`src/rtl/scan_sequencer_if.sv`:
```
// Error-record channel of the pair scan sequencer (valid/ready handshake).
interface scan_sequencer_if #(
  parameter int N_PAIR = 86,
  parameter int IDX_W  = 7
);
  logic              err_valid;
  logic              err_ready;
  logic [IDX_W-1:0]  err_index;
  logic [N_PAIR-1:0] err_diff;

  modport master (output err_valid, output err_index, output err_diff, input err_ready);
  modport slave  (input err_valid, input err_index, input err_diff, output err_ready);
endinterface

```
`src/rtl/scan_sequencer.sv`:
```
// Start/done sequenced walking-zero scan of open-drain pad pairs with error reporting.
// Optional OPEN phase (all pads released, expect all ones) enabled by `define SCAN_OPEN_CHECK_EN.
module scan_sequencer #(
  parameter int N_PAIR     = 86,
  parameter int IDX_W      = 7,
  parameter int SETTLE_CYC = 31
) (
  input  logic               clk,
  input  logic               reset_n,
  input  logic               start,
  input  logic [N_PAIR-1:0]  pair_mask,
  input  logic [N_PAIR-1:0]  scan_input,
  output logic [N_PAIR-1:0]  scan_output,
  output logic               busy,
  output logic               done,
  output logic               pass,
  output logic [7:0]         fail_count,
  scan_sequencer_if.master   err
);

  typedef enum logic [2:0] {
    IDLE, DRIVE, SETTLE, SAMPLE, COMPARE, REPORT, NEXT, FINISH
  } state_t;

  localparam logic [N_PAIR-1:0] ONE = N_PAIR'(1);

  state_t            state, state_nxt;
  logic [N_PAIR-1:0] mask_q;
  logic [N_PAIR-1:0] obs;
  logic [N_PAIR-1:0] diff;
  logic [IDX_W-1:0]  step;
  logic [7:0]        settle_cnt;
  logic              open_ph;
  logic              last_step;
  logic              step_masked;

  function automatic logic [7:0] sat_inc(input logic [7:0] v);
    return (v == 8'hFF) ? v : v + 8'd1;
  endfunction

  // During the OPEN phase scan_output is all ones, so the same diff gives the open check.
  assign diff        = (obs ^ scan_output) & ~mask_q;
  assign last_step   = (step == IDX_W'(N_PAIR - 1));
  assign step_masked = (|(mask_q & (ONE << step))) && !open_ph;

  always_ff @(posedge clk or negedge reset_n) begin
    if (!reset_n) state <= IDLE;
    else          state <= state_nxt;
  end

  always_comb begin
    state_nxt = state;
    case (state)
      IDLE:    if (start) state_nxt = DRIVE;
      DRIVE:   state_nxt = step_masked ? NEXT : SETTLE;
      // Counter is loaded with SETTLE_CYC; leaving at 1 gives exactly SETTLE_CYC cycles here.
      SETTLE:  if (settle_cnt <= 8'd1) state_nxt = SAMPLE;
      SAMPLE:  state_nxt = COMPARE;
      COMPARE: state_nxt = (diff != '0) ? REPORT : NEXT;
      REPORT:  if (err.err_ready) state_nxt = NEXT;
      NEXT:    state_nxt = (last_step && !open_ph) ? FINISH : DRIVE;
      FINISH:  state_nxt = IDLE;
      default: state_nxt = IDLE;
    endcase
  end

  always_ff @(posedge clk or negedge reset_n) begin
    if (!reset_n) begin
      scan_output   <= '1;
      busy          <= 1'b0;
      done          <= 1'b0;
      pass          <= 1'b0;
      fail_count    <= 8'd0;
      err.err_valid <= 1'b0;
      err.err_index <= '0;
      err.err_diff  <= '0;
      mask_q        <= '0;
      step          <= '0;
      settle_cnt    <= 8'd0;
      open_ph       <= 1'b0;
    end else begin
      done <= 1'b0;
      case (state)
        IDLE: begin
          if (start) begin
            mask_q     <= pair_mask;
            fail_count <= 8'd0;
            pass       <= 1'b0;
            step       <= '0;
            busy       <= 1'b1;
`ifdef SCAN_OPEN_CHECK_EN
            open_ph    <= 1'b1;
`else
            open_ph    <= 1'b0;
`endif
          end
        end
        DRIVE: begin
          if (!step_masked) begin
            scan_output <= open_ph ? '1 : ~(ONE << step);
            settle_cnt  <= 8'(SETTLE_CYC);
          end
        end
        SETTLE: settle_cnt <= settle_cnt - 8'd1;
        COMPARE: begin
          if (diff != '0) begin
            fail_count    <= sat_inc(fail_count);
            err.err_valid <= 1'b1;
            err.err_index <= open_ph ? '1 : step;
            err.err_diff  <= diff;
          end
        end
        REPORT: if (err.err_ready) err.err_valid <= 1'b0;
        NEXT: begin
          scan_output <= '1;
          if (open_ph)         open_ph <= 1'b0;
          else if (!last_step) step    <= step + 1'b1;
        end
        FINISH: begin
          done <= 1'b1;
          busy <= 1'b0;
          pass <= (fail_count == 8'd0);
        end
        default: ;
      endcase
    end
  end

  // Observation register is pure data: only meaningful after SAMPLE.
  always_ff @(posedge clk) begin
    if (state == SAMPLE) obs <= scan_input;
  end

endmodule

```
`src/flat_wrapper.sv`:
```
// flat-port wrapper written by rule: the top's interface ports become plain ports
module scan_sequencer_flat 
#(
  parameter int N_PAIR     = 86,
  parameter int IDX_W      = 7,
  parameter int SETTLE_CYC = 31
)
  (clk, reset_n, start, pair_mask, scan_input, scan_output, busy, done, pass, fail_count, err_err_valid, err_err_index, err_err_diff, err_err_ready);
  scan_sequencer_if #(.N_PAIR(N_PAIR), .IDX_W(IDX_W)) err_i ();
  input  logic clk;
  input  logic reset_n;
  input  logic start;
  input  logic [N_PAIR-1:0] pair_mask;
  input  logic [N_PAIR-1:0] scan_input;
  output logic [N_PAIR-1:0] scan_output;
  output logic busy;
  output logic done;
  output logic pass;
  output logic [7:0] fail_count;
  output wire logic [$bits(err_i.err_valid)-1:0] err_err_valid;
  output wire logic [$bits(err_i.err_index)-1:0] err_err_index;
  output wire logic [$bits(err_i.err_diff)-1:0] err_err_diff;
  input wire logic [$bits(err_i.err_ready)-1:0] err_err_ready;
  assign err_err_valid = err_i.err_valid;
  assign err_err_index = err_i.err_index;
  assign err_err_diff = err_i.err_diff;
  assign err_i.err_ready = err_err_ready;
  scan_sequencer #(.N_PAIR(N_PAIR), .IDX_W(IDX_W), .SETTLE_CYC(SETTLE_CYC)) u_core (.clk(clk), .reset_n(reset_n), .start(start), .pair_mask(pair_mask), .scan_input(scan_input), .scan_output(scan_output), .busy(busy), .done(done), .pass(pass), .fail_count(fail_count), .err(err_i));
endmodule
```
`config.mk`:
```
export PLATFORM = ihp-sg13g2
export DESIGN_NAME = scan_sequencer_flat
export DESIGN_NICKNAME = d
export VERILOG_FILES = /design/src/rtl/scan_sequencer_if.sv /design/src/rtl/scan_sequencer.sv /design/src/flat_wrapper.sv
export SDC_FILE = /design/constraint.sdc
export NUM_CORES = 1
export LEC_CHECK = 0
export ABC_AREA = 0
export BUFFER_PORTS_ARGS = -buffer_cell sg13g2_buf_2
export CORE_AREA = 18 18 332 335
export CTS_CLUSTER_DIAMETER = 50
export CTS_CLUSTER_SIZE = 6
export DETAILED_ROUTE_END_ITERATION = 16
export DIE_AREA = 0 0 350 353
export HOLD_SLACK_MARGIN = 0.15
export RECOVER_POWER = 25
export SYNTH_ARGS = -nofsm -noshare
export SYNTH_HDL_FRONTEND = slang
export SYNTH_SLANG_ARGS = --single-unit
export TNS_END_PERCENT = 1
```
`constraint.sdc`:
```
create_clock -name clk -period 1.93 [get_ports clk]
set_input_delay 0.2895 -clock clk [delete_from_list [all_inputs] [get_ports clk]]
set_output_delay 0.2895 -clock clk [all_outputs]
set_load 0.01 [all_outputs]
```
Yosys cells after proc, flatten, opt, wreduce, memory -nomap -nowiden
Cells that the tools add are included.
{ "op_classes": {"add_sub_neg": 3, "magnitude_cmp": 1, "n_eq_ne": 17, "shifts": 1, "n_mux": 30, "bitwise": 5, "reduce_logical": 23} }
{ "ops": {"columns": ["operator", "n"], "rows": [
  ["86-bit AND", 2],
  ["86-bit two-way mux", 2],
  ["86-bit inverter", 2],
  ["86-bit case mux with 2 select lines", 1],
  ["86-bit nonzero test", 1],
  ["86-bit OR reduction", 1],
  ["1-bit by 7-bit left shift with 86-bit output (first input constant)", 1],
  ["86-bit bitwise XOR", 1],
  ["8-bit two-way mux", 4],
  ["8-bit case mux with 2 select lines", 2],
  ["7-bit two-way mux", 4],
  ["3-bit case mux with 8 select lines", 1],
  ["3-bit two-way mux", 5],
  ["7-bit case mux with 2 select lines", 1],
  ["3-bit equality test (second input constant)", 4],
  ["2-bit inequality test (second input constant)", 6],
  ["2-bit AND reduction", 6],
  ["2-bit nonzero test", 6],
  ["8-bit by 1-bit adder with 8-bit output (second input constant)", 1],
  ["8-bit equality test (second input constant)", 1],
  ["8-bit by 1-bit <= comparator with 1-bit output (second input constant)", 1],
  ["8-bit zero test", 1],
  ["1-bit case mux with 2 select lines", 4],
  ["4-bit AND reduction", 2],
  ["12 further kinds", 20]
]} }
{ "word_totals": {"reg_bits": 382, "input_bits": 176, "output_inout_bits": 191} }

Depth between registers and ports, before layout
Gate-level depths: netlist of run 1.
{ "depth": {"word_depth": 6, "depth_mapped": 15, "depth_no_buf": 8} }

Least setup slack after synthesis of run 1
OpenSTA, ideal clock, no wires.
{ "synth_path": {"path_type": "register to register", "startpoint": "reg u_core.step[6]", "endpoint": "reg u_core.scan_output[59]", "arrival_ps": 1607, "path_slack_ps": 205, "path_stages_with_launch": 15, "path_cell_list": "dfrbpq_1 > buf_8 > buf_8 > nor2_2 > buf_4 > nand4_1 > nand4_1 > nor4_2 > and4_1 > nand4_1 > or4_1 > buf_4 > buf_16 > buf_8 > mux2_1"} }
{ "synth_between": {"elab_chain_cells": 6, "word_cells_on_any_way": 10, "cone_classes": "eq/ne (1); shift (1); mux (3); bitwise (2); reduce/logical (3)"} }
{ "synth_lines": {"columns": ["item", "line", "source"], "rows": [
  ["from (decl)", "scan_sequencer.sv:31", "logic [IDX_W-1:0] step;"],
  ["from (signal assigned)", "scan_sequencer.sv:117", "else if (!last_step) step <= step + 1'b1;"],
  ["1-bit by 7-bit left shift with 86-bit output (*)", "scan_sequencer.sv:44, scan_sequencer.sv:100", null],
  ["86-bit AND", "scan_sequencer.sv:44", "assign step_masked = (|(mask_q & (ONE << step))) && !open_ph;"],
  ["86-bit OR reduction", "scan_sequencer.sv:44", null],
  ["1-bit logical AND", "scan_sequencer.sv:44", null],
  ["2-bit inequality test (no source line)", null, null],
  ["2-bit AND reduction (no source line)", null, null],
  ["to (signal assigned)", "scan_sequencer.sv:100", "scan_output <= open_ph ? '1 : ~(ONE << step);"],
  ["to (decl)", "scan_sequencer.sv:13", "output logic [N_PAIR-1:0] scan_output,"]
]} }
Mark *: on every way between the ends. The rest lies on a longest branch, timed or not. The select of a mux whose other input is x is not followed.
A chain may end at the register's enable or synchronous reset.

Worst setup path after layout of run 1
{ "layout_path": {"startpoint": "reg u_core.scan_output[28]", "endpoint": "reg, netlist name u_core.err.err_diff[28]"} }
{ "layout_between": {"elab_chain_cells": 4} }
{ "layout_lines": {"columns": ["item", "line", "source"], "rows": [
  ["86-bit bitwise XOR (*)", "scan_sequencer.sv:42", "assign diff = (obs ^ scan_output) & ~mask_q;"],
  ["86-bit AND (*)", "scan_sequencer.sv:42", null],
  ["86-bit nonzero test", "scan_sequencer.sv:106", "if (diff != '0) begin"],
  ["2-bit AND reduction (no source line)", null, null]
]} }
Mark *: on every way between the ends. The rest lies on a longest branch, timed or not.

==> flow_summary.json, run 1 <==
{
  "via_per_inst": 5.99,
  "synthTopCellsByArea": "dfrbpq_1, mux2_1, nor2_1",
  "avgRoutedWirePerCell_um": 38.8,
  "ys.flop_type": "dfrbpq_1",
  "fin_crit_sh_pct": 110,
  "drc": 0,
  "wl_metal2_um": 47000,
  "antennaDiodeCount": 0,
  "rr_startpoint": "u_core.scan_output[28]",
  "metal4_length_um": 3250,
  "r2r_setup_slack_ps": -190,
  "slew_headroom_pct": 83.3,
  "finalSetupViolCount": 57,
  "num-fill-cells": 5436,
  "portBuffers": 366,
  "syn_area_um2": 34200,
  "muxShareOfSynthArea_pct": 13.7,
  "die_y_um": 353,
  "crit_chain": "xnor2_1 -> buf_1 -> buf_1 -> buf_1 -> buf_1 -> buf_1 -> buf_1 -> buf_1 -> buf_1 -> buf_1 -> buf_1 -> buf_1 -> buf_1 -> buf_1 -> buf_1 -> buf_1 -> buf_1 -> buf_1 -> buf_1 -> buf_1 -> nand2_2 -> o21ai_1",
  "cts_max_path_buffers": 3,
  "grt_pass1_wl_um": 149000,
  "synth_cells": 1850,
  "antenna_left": 0,
  "critical_path.most_common_cell": "buf_1",
  "num_rows": 83,
  "drv_fanout": 1,
  "hold_class": "primary input to register",
  "antenna_found_initial": 0,
  "taps": 0,
  "skew_ps": 11.2,
  "dieArea_um2": 124000,
  "grt_pass1_vias": 17400,
  "synth_compound_area_share_pct": 6.07,
  "die_w_um": 350,
  "cp_data_required_time_ps": 2120,
  "drtIter0Drc": 1035,
  "powerDensity_nw_per_um2": 790,
  "r2r_end": "u_core.err.err_diff[28]",
  "crit_path_top_delay_cell": "dfrbpq_2",
  "ys_seq_elements": 381,
  "fin_crit_ps": 2120,
  "violations": "max-fanout violations, negative setup slack",
  "grt_setup_unrepaired": "yes",
  "maxCapViolations": 0,
  "crit_buf_inv": 19,
  "netlist.area_leader.share_pct": 54.6,
  "arrival_ps": 2310,
  "path_class": "register to register",
  "synth_comb_area_leader": "simple AND/OR/NAND/NOR gates",
  "maxSlewViolCount": 0,
  "yosys_warnings": 1,
  "gp_congestion": 0.592,
  "track_usage_pct": 11.0,
  "syn-mean-instance-area_um2": 18.5,
  "clk_latency_ps": 330,
  "crit_path_max_incr_delay_ps": 210,
  "hold_path_end": "u_core.mask_q[31]",
  "outcome": "finished with violations",
  "yosysSeqAreaShare_pct": 54.6,
  "synth_top_cell_by_area": "dfrbpq_1",
  "startpoint": "u_core.scan_output[28]",
  "hpwl_um": 86900,
  "route.vias.total": 16800,
  "pre_cts_ws_ps": -421,
  "start_util_pct": 34.7,
  "crit_path_max_fanout": 2,
  "ir_worst_vdd_mv": 27.6,
  "setup_ws_ps": -191,
  "wl_metal3_um": 58000,
  "min_from": "pair_mask[31]",
  "yosysMostFrequentCell": "dfrbpq_1",
  "leakage_nw": 3580,
  "netlist_top_cells_count": "dfrbpq_1, mux2_1, nor2_1, nand2_1, inv_1",
  "setup-tns-final_ps": -895,
  "fmax_mhz": 471,
  "hold_path_depth": 3,
  "cts-root-buf": "buf_16",
  "worst_pin_slew_ps": 418,
  "synthSimpleGateAreaFrac_pct": 14.7,
  "io_pins": 367,
  "cts_sinks": 381,
  "drt-total-wl_um": 109000,
  "synth-xor-area-share_pct": 3.78,
  "crit_family": "buffers and inverters",
  "clk_pin_slew_ps": 20,
  "reg2reg_depth": 22,
  "core-area_um2": 98300,
  "cp-end-kind": "register",
  "finalInstanceArea_um2": 47600,
  "placed_cell_area_um2": 39600,
  "synth.distinct_cells": 37,
  "drtPass1Iterations": 4,
  "finalHoldViolations": 0,
  "startpoint_type": "register",
  "layout.nets": 2953,
  "tritoncts.num_buffers": 88,
  "htree_levels": 4,
  "grt_overflow": 0,
  "grt_max_degree": 17,
  "syn_to_final_growth_pct": 39.5,
  "drive_gt1_share_pct": 22.2,
  "cts_tree": "built"
}
## flip-flops by register name (all words and copies together), names as in the netlist
name                  count
u_core.pass               1
u_core.fail_count         8
u_core.err.err_valid      1
u_core.err.err_index      7
u_core.settle_cnt         8
u_core.obs               86
u_core.busy               1
u_core.step               7
u_core.state              3
u_core.err.err_diff      86
u_core.scan_output       86
u_core.mask_q            86
u_core.done               1
## where the power goes
group	switching (W)	internal (W)
clock network	0.00307	0.00740
registers	0.00167	0.0147
logic	0.00549	0.00527
total	0.0102	0.0274
## cell usage in the layout, fill, tap and decap left out, drive strengths merged
master	netlist	layout
or3	4	4
a21o	4	4
nor2	241	241
xnor2	50	50
nand4	28	28
nand2	191	191
tiehi	1	86
a221oi	5	5
xor2	39	39
a21oi	18	18
nand3	33	33
inv	151	171
mux2	258	258
and3	5	5
dfrbpq	381	381
o21ai	137	137
nor4	19	19
or2	6	6
buf	142	840
nor2b	17	17
nand3b	7	7
nor3	16	16
and4	7	7
a22oi	50	50
nand2b	11	11
and2	24	24
dlygate4sd3	0	153
or4	5	5
## per-layer routing
layer   part of all wire (%)  GRT usage (%)
Metal2                    43           22.2
Metal3                    53           21.5
Metal4                   3.0          0.101
Metal5                  0.51          0.143
## cell type report
cell class / instances / area [um^2] / share of cell area (%)
tie cells: 86 / 624 / 1.31
flip-flops and latches: 381 / 18700 / 39.2
clock buffers: 99 / 4450 / 9.33
clock inverters: 20 / 143 / 0.301
multi-input cells: 1175 / 13200 / 27.7
repair buffers: 894 / 9700 / 20.4
inverters: 151 / 827 / 1.74
## cells by family after synthesis
kind of cell / count (synthesis)
other: 1
AND/OR/NAND/NOR: 614
flip-flops: 381
buffers and inverters: 293
XOR/XNOR: 89
AO/OA/AOI/OAI: 214
multiplexers: 258
## worst max-delay path by stage
stage / to / slack, ps / cells past startpoint
finish: u_core.err.err_diff[28] / -190 / 22
global route: u_core.err.err_diff[28] / -270 / 22
CTS: u_core.err.err_diff[50] / -80 / 11
detailed placement: u_core.err.err_diff[67] / -420 / 13
global placement: u_core.err.err_diff[33] / -220 / 12
floorplan: u_core.scan_output[59] / 210 / 14
## tightest hold or removal path, delay by kind of cell
family,cells,cell delay (ps)
AND/OR/NAND/NOR,1,70
AO/OA/AOI/OAI,1,50
buffers and inverters,1,60
## repair_timing
| item | in CTS | in global routing |
|---|---|---|
| hold buffers | 145 | 8 |
| endpoints found under the setup margin | 192 | 193 |
| endpoints found under the hold margin | 145 | 8 |
| setup buffers | 9 | 27 |
| resized for setup | 41 | 69 |
| pin swaps | 7 | 27 |
## per-stage QoR
step	instances	util [%]	hold WS [ps]	power [W]
6_report	2806	48.5	186	0.0376
2_1_floorplan	1935	-	288	0.0213
4_1_cts	2771	47.7	150	0.0368
5_1_grt	2806	48.5	150	0.0389
3_5_place_dp	2498	40.3	277	0.0259
3_3_place_gp	2496	40.2	275	0.0257
Note: power is estimated with default switching activity, not from simulation.
==> run 2: changes to the inputs <==
PLACE_DENSITY = 0.58   (was unset)
clock period = 1.95 ns   (was 1.93 ns; I/O delays follow)
==> flow_summary.json, run 2 (synthesis results as in run 1) <==
{
  "leakage_nw": 3540,
  "drtIter0Drc": 1177,
  "intPower_w": 0.0273,
  "setup-tns-final_ps": -1270,
  "maxCapViolations": 0,
  "cp_data_required_time_ps": 2170,
  "switching_share_pct": 27.1,
  "drive_gt1_share_pct": 22.5,
  "die_w_um": 350,
  "avgRoutedWirePerCell_um": 38.2,
  "dieArea_um2": 124000,
  "crit_path_max_fanout": 8,
  "metal4_length_um": 3000,
  "fin_crit_ps": 2030,
  "antenna_found_initial": 0,
  "clk_latency_ps": 340,
  "dpl.cell_count": 2511,
  "portBuffers": 366,
  "grt_overflow": 0,
  "htree_levels": 4,
  "track_usage_pct": 11.0,
  "fin_crit_sh_pct": 104,
  "reg2reg_depth": 14,
  "multi_input_area_um2": 13200,
  "slew_headroom_pct": 81.6,
  "grt_pass1_vias": 17400,
  "mostFrequentLayoutCell": "buf_2",
  "power_frac_seq_pct": 43.0,
  "grt_pass1_wl_um": 149000,
  "cts_sinks": 381,
  "cp-end-kind": "register",
  "num_rows": 83,
  "tritoncts.num_buffers": 93,
  "drc": 0,
  "ir_worst_vdd_mv": 20.5,
  "maxSlewViolCount": 0,
  "die_y_um": 353,
  "hold_class": "primary input to register",
  "antennaDiodeCount": 0,
  "clk_pin_slew_ps": 20,
  "stdcell_count": 2836,
  "pre_cts_ws_ps": -384,
  "top_layer": "Metal5",
  "start_util_pct": 34.7,
  "drt-total-wl_um": 108000,
  "finalHoldViolations": 0,
  "clockPowerShare_pct": 28.6,
  "grt_max_degree": 17,
  "layout.nets": 2974,
  "setup_ws_ps": -78.7,
  "gp_congestion": 0.591,
  "cts_max_path_buffers": 3,
  "share_comb_of_total_power_pct": 28.4,
  "skew_ps": 30.9,
  "layout_common_cells": "buf_2, dfrbpq_1, buf_1",
  "core-area_um2": 98300,
  "wl_metal3_um": 57200,
  "worst_pin_slew_ps": 462,
  "hold_path_depth": 2,
  "outcome": "finished with violations",
  "wl_metal2_um": 47700,
  "num-fill-cells": 5496,
  "hpwl_um": 87200,
  "fmax_mhz": 493,
  "antenna_left": 0,
  "io_pins": 367,
  "violations": "max-fanout violations, negative setup slack",
  "whs_ps": 214,
  "startpoint_type": "register",
  "powerDensity_nw_per_um2": 778,
  "ff_latch_area_um2": 18700,
  "taps": 0,
  "cts-root-buf": "buf_16",
  "grt_setup_unrepaired": "yes",
  "path_class": "register to register",
  "finalSetupViolCount": 41,
  "cts_tree": "built",
  "p_switching_w": 0.0101,
  "via_per_inst": 5.80,
  "arrival_ps": 2250,
  "route.vias.total": 16500,
  "drv_fanout": 1,
  "finish.utilization_pct": 49.0,
  "drtPass1Iterations": 4,
  "syn_to_final_growth_pct": 41.0
}
[run 2: path summary, 6_finish.rpt]
check	startpoint	end	slack [ps]
hold reg to reg	u_core.pass	u_core.pass	290
setup / recovery	u_core.step[4]	u_core.scan_output[77]	-80
setup reg to reg	u_core.step[4]	u_core.scan_output[77]	-80
min in group asynchronous	reset_n	u_core.err.err_diff[84]	300
max in group asynchronous	reset_n	u_core.mask_q[50]	590
hold / removal	pair_mask[13]	u_core.mask_q[13]	210
[run 2: cell type report]
class	instances	area share [%]
tie cells	86	1.30
clock buffers	106	9.57
flip-flops and latches	381	38.8
multi-input cells	1175	27.5
repair buffers	910	20.8
clock inverters	27	0.365
inverters	151	1.72
[run 2: power groups by stage]
stage                     combinational (W)  sequential [W]  clock, W
final                                0.0107          0.0161    0.0107
after floorplan                     0.00556          0.0155         0
after detailed placement            0.00983          0.0162         0
after CTS                            0.0102          0.0161    0.0107
after global placement              0.00974          0.0161         0
after global routing                 0.0114          0.0164    0.0111
[run 2: timing repair]
action / 4_1_cts / 5_1_grt
hold endpoints to repair: 143 / 29
pin swaps: 12 / 42
setup buffers: 6 / 14
setup endpoints to repair: 189 / 196
hold buffers: 143 / 29
gates resized for setup: 35 / 44
[run 2: routing by layer]
layer,vias to the layer above,global-route usage (%)
Metal3,443,21.2
Metal4,16,0.263
Metal1,8310,-
Metal5,-,0.102
Metal2,7685,22.4
[run 2: per-stage QoR]
| stage | instance area, um^2 | power (W) |
|---|---|---|
| 2_1_floorplan | 34800 | 0.0211 |
| 3_3_place_gp | 40000 | 0.0259 |
| 3_5_place_dp | 40000 | 0.0260 |
| 4_1_cts | 47300 | 0.0370 |
| 5_1_grt | 48200 | 0.0388 |
| 6_report | 48200 | 0.0375 |
[run 2: critical path: stages (launching register included)]
cell and delay [ps]:
dfrbpq_2 210, nor2b_1 110, buf_2 140, nand2_1 80
o21ai_1 70, or4_1 230, a22oi_1 100, nand4_1 140
buf_2 120, or4_1 200, buf_8 110, buf_16 90
buf_1 80, buf_8 90, mux2_1 140
==> run 3: changes to the inputs <==
ABC_AREA = 1   (was 0)
CORE_AREA = 18 18 335 338   (was 18 18 332 335)
DIE_AREA = 0 0 353 356   (was 0 0 350 353)
GPL_ROUTABILITY_DRIVEN = 1   (was unset)
PLACE_DENSITY = 0.55   (was 0.58)
clock period = 2.6 ns   (was 1.95 ns; I/O delays follow)
==> flow_summary.json, run 3 <==
{
  "outcome": "finished with violations",
  "violations": "max-fanout violations",
  "pre_cts_ws_ps": 51.5,
  "dieArea_um2": 126000,
  "clk_latency_ps": 340,
  "ys_seq_elements": 381,
  "cts_tree": "built",
  "syn-mean-instance-area_um2": 16.5,
  "core-area_um2": 100000,
  "crit_family": "simple AND/OR/NAND/NOR gates",
  "yosysSeqAreaShare_pct": 53.7,
  "synth_top_cell_by_area": "dfrbpq_1",
  "path_class": "register to register",
  "cts_max_path_buffers": 3,
  "layout_common_cells": "nand2_1, dfrbpq_1, buf_2",
  "finalSetupViolCount": 0,
  "hold_class": "primary input to register",
  "taps": 0,
  "gp_congestion": 0.559,
  "synthTopCellsByArea": "dfrbpq_1, nand2_1, mux2_1",
  "grt_setup_unrepaired": "yes",
  "skew_ps": 15.1,
  "route.vias.total": 16200,
  "die_y_um": 356,
  "ys.flop_type": "dfrbpq_1",
  "clk_pin_slew_ps": 20,
  "fin_crit_ps": 2420,
  "crit_path_max_fanout": 7,
  "syn_area_um2": 34800,
  "yosysMostFrequentCell": "nand2_1",
  "reg2reg_depth": 15,
  "hpwl_um": 79300,
  "antenna_left": 0,
  "die_w_um": 353,
  "mostFrequentLayoutCell": "nand2_1",
  "cts-root-buf": "buf_16",
  "antenna_found_initial": 0,
  "yosys_warnings": 1,
  "netlist_top_cells_count": "nand2_1, dfrbpq_1, inv_1, nor2_1, o21ai_1",
  "arrival_ps": 2640,
  "syn_to_final_growth_pct": 24.7,
  "grt_pass1_wl_um": 137000,
  "drive_gt1_share_pct": 20.1,
  "fin_crit_sh_pct": 93.1,
  "crit_chain": "nand2_2 -> nor3_2 -> nand3_1 -> nor2_1 -> a21oi_1 -> nand2_1 -> nor2_1 -> nand2_1 -> nor2_1 -> nand3_1 -> buf_1 -> buf_1 -> buf_1 -> nand3_1 -> nand2_1",
  "drv_fanout": 1,
  "avgRoutedWirePerCell_um": 34.0,
  "num_rows": 84,
  "track_usage_pct": 9.81,
  "path_depth": 15,
  "grt_max_degree": 17,
  "slew_headroom_pct": 81.2,
  "start_util_pct": 34.6,
  "drt-total-wl_um": 95500,
  "antennaDiodeCount": 0,
  "ir_worst_vdd_mv": 12.8,
  "tritoncts.num_buffers": 93,
  "dpl.cell_count": 2667,
  "crit_buf_inv": 3,
  "drc": 0,
  "finalHoldViolations": 0,
  "drtPass1Iterations": 5,
  "maxSlewViolCount": 0,
  "startpoint_type": "register",
  "layout.nets": 2944,
  "synth_cells": 2106,
  "leakage_nw": 3830,
  "stdcell_count": 2806,
  "grt_pass1_vias": 17200,
  "crit_path_max_incr_delay_ps": 350,
  "setup_ws_ps": 178,
  "hold_path_depth": 3,
  "via_per_inst": 5.77,
  "synth.distinct_cells": 33,
  "num-fill-cells": 6159,
  "netlist.area_leader.share_pct": 53.7,
  "crit_path_top_delay_cell": "nor3_2",
  "cts_sinks": 381,
  "cp_data_required_time_ps": 2820,
  "fmax_mhz": 413,
  "maxCapViolations": 0,
  "grt_overflow": 0,
  "portBuffers": 366,
  "drtIter0Drc": 886,
  "powerDensity_nw_per_um2": 596,
  "io_pins": 367,
  "cp-end-kind": "register",
  "htree_levels": 4,
  "worst_pin_slew_ps": 472
}
## run 3: cell count changes after synthesis, sizes merged, moves of 31 or more
cell   change
a22oi     -44
nor3      +61
a21oi     +55
o21ai     +31
inv       +80
mux2     -132
nor2      -60
nand2    +282
xnor2     -50
xor2      -38
nand3     +92
## run 3: kinds of logic (layout without fill, tap and decap cells)
logic type | count (synthesis) | after routing | synth area share, %
flops | 381 | 381 | 53.7
buf+inv | 349 | 964 | 9.18
other cells | 1 | 86 | 0.0209
mux | 126 | 126 | 6.58
simple gates | 997 | 997 | 23.9
compound gates | 251 | 251 | 6.63
xor+xnor | 1 | 1 | 0.0418
## run 3: path summary, 6_finish.rpt
kind / slack [ps] / from / end
worst max register to register: 180 / u_core.step[0] / u_core.scan_output[52]
worst min register to register: 290 / u_core.err.err_diff[64] / u_core.err.err_diff[64]
worst min-delay path: 220 / pair_mask[22] / u_core.mask_q[22]
min in group asynchronous: 720 / reset_n / u_core.mask_q[15]
max in group asynchronous: 1010 / reset_n / u_core.scan_output[74]
worst max-delay path: 180 / u_core.step[0] / u_core.scan_output[52]
## run 3: layout make-up
cell class	count	area [um^2]	area share [%]
Clock inverter	31	221	0.511
Tie cell	86	624	1.44
Multi-Input combinational cell	1375	12900	29.8
Sequential cell	381	18700	43.1
Timing Repair Buffer	600	5090	11.8
Inverter	231	1300	3.00
Clock buffer	102	4520	10.4
## run 3: through the flow
step	TNS [ps]	cell area [um^2]	total power (W)	hold WS, ps	utilization [%]
after floorplan	0	35400	0.0161	268	-
after global placement	0	38600	0.0179	277	38.4
after detailed placement	0	38600	0.0180	282	38.4
after CTS	0	43400	0.0259	165	43.2
after global routing	-14.2	43300	0.0270	152	43.1
final	0	43300	0.0258	223	43.1
## run 3: per-layer routing
layer | wire length, um | track usage [%]
Metal3 | 50400 | 18.6
Metal2 | 42900 | 20.5
Metal4 | 2180 | 0.263
Metal5 | 4 | 0
## run 3: worst min-delay path: stages
cell	delay, ps
buf_2	60
nand2_1	40
o21ai_1	40
## run 3: power by group
part	switching [W]	internal, W	total, W
Combinational	0.00336	0.00242	0.00579
Clock	0.00230	0.00560	0.00791
Sequential	0.00117	0.0110	0.0121
Total	0.00684	0.0190	0.0258
## run 3: repair_timing
| item | CTS | global route |
|---|---|---|
| resized for setup | 0 | 3 |
| hold buffers | 0 | 0 |
| setup buffers | 0 | 6 |
| setup endpoints to repair | 0 | 113 |
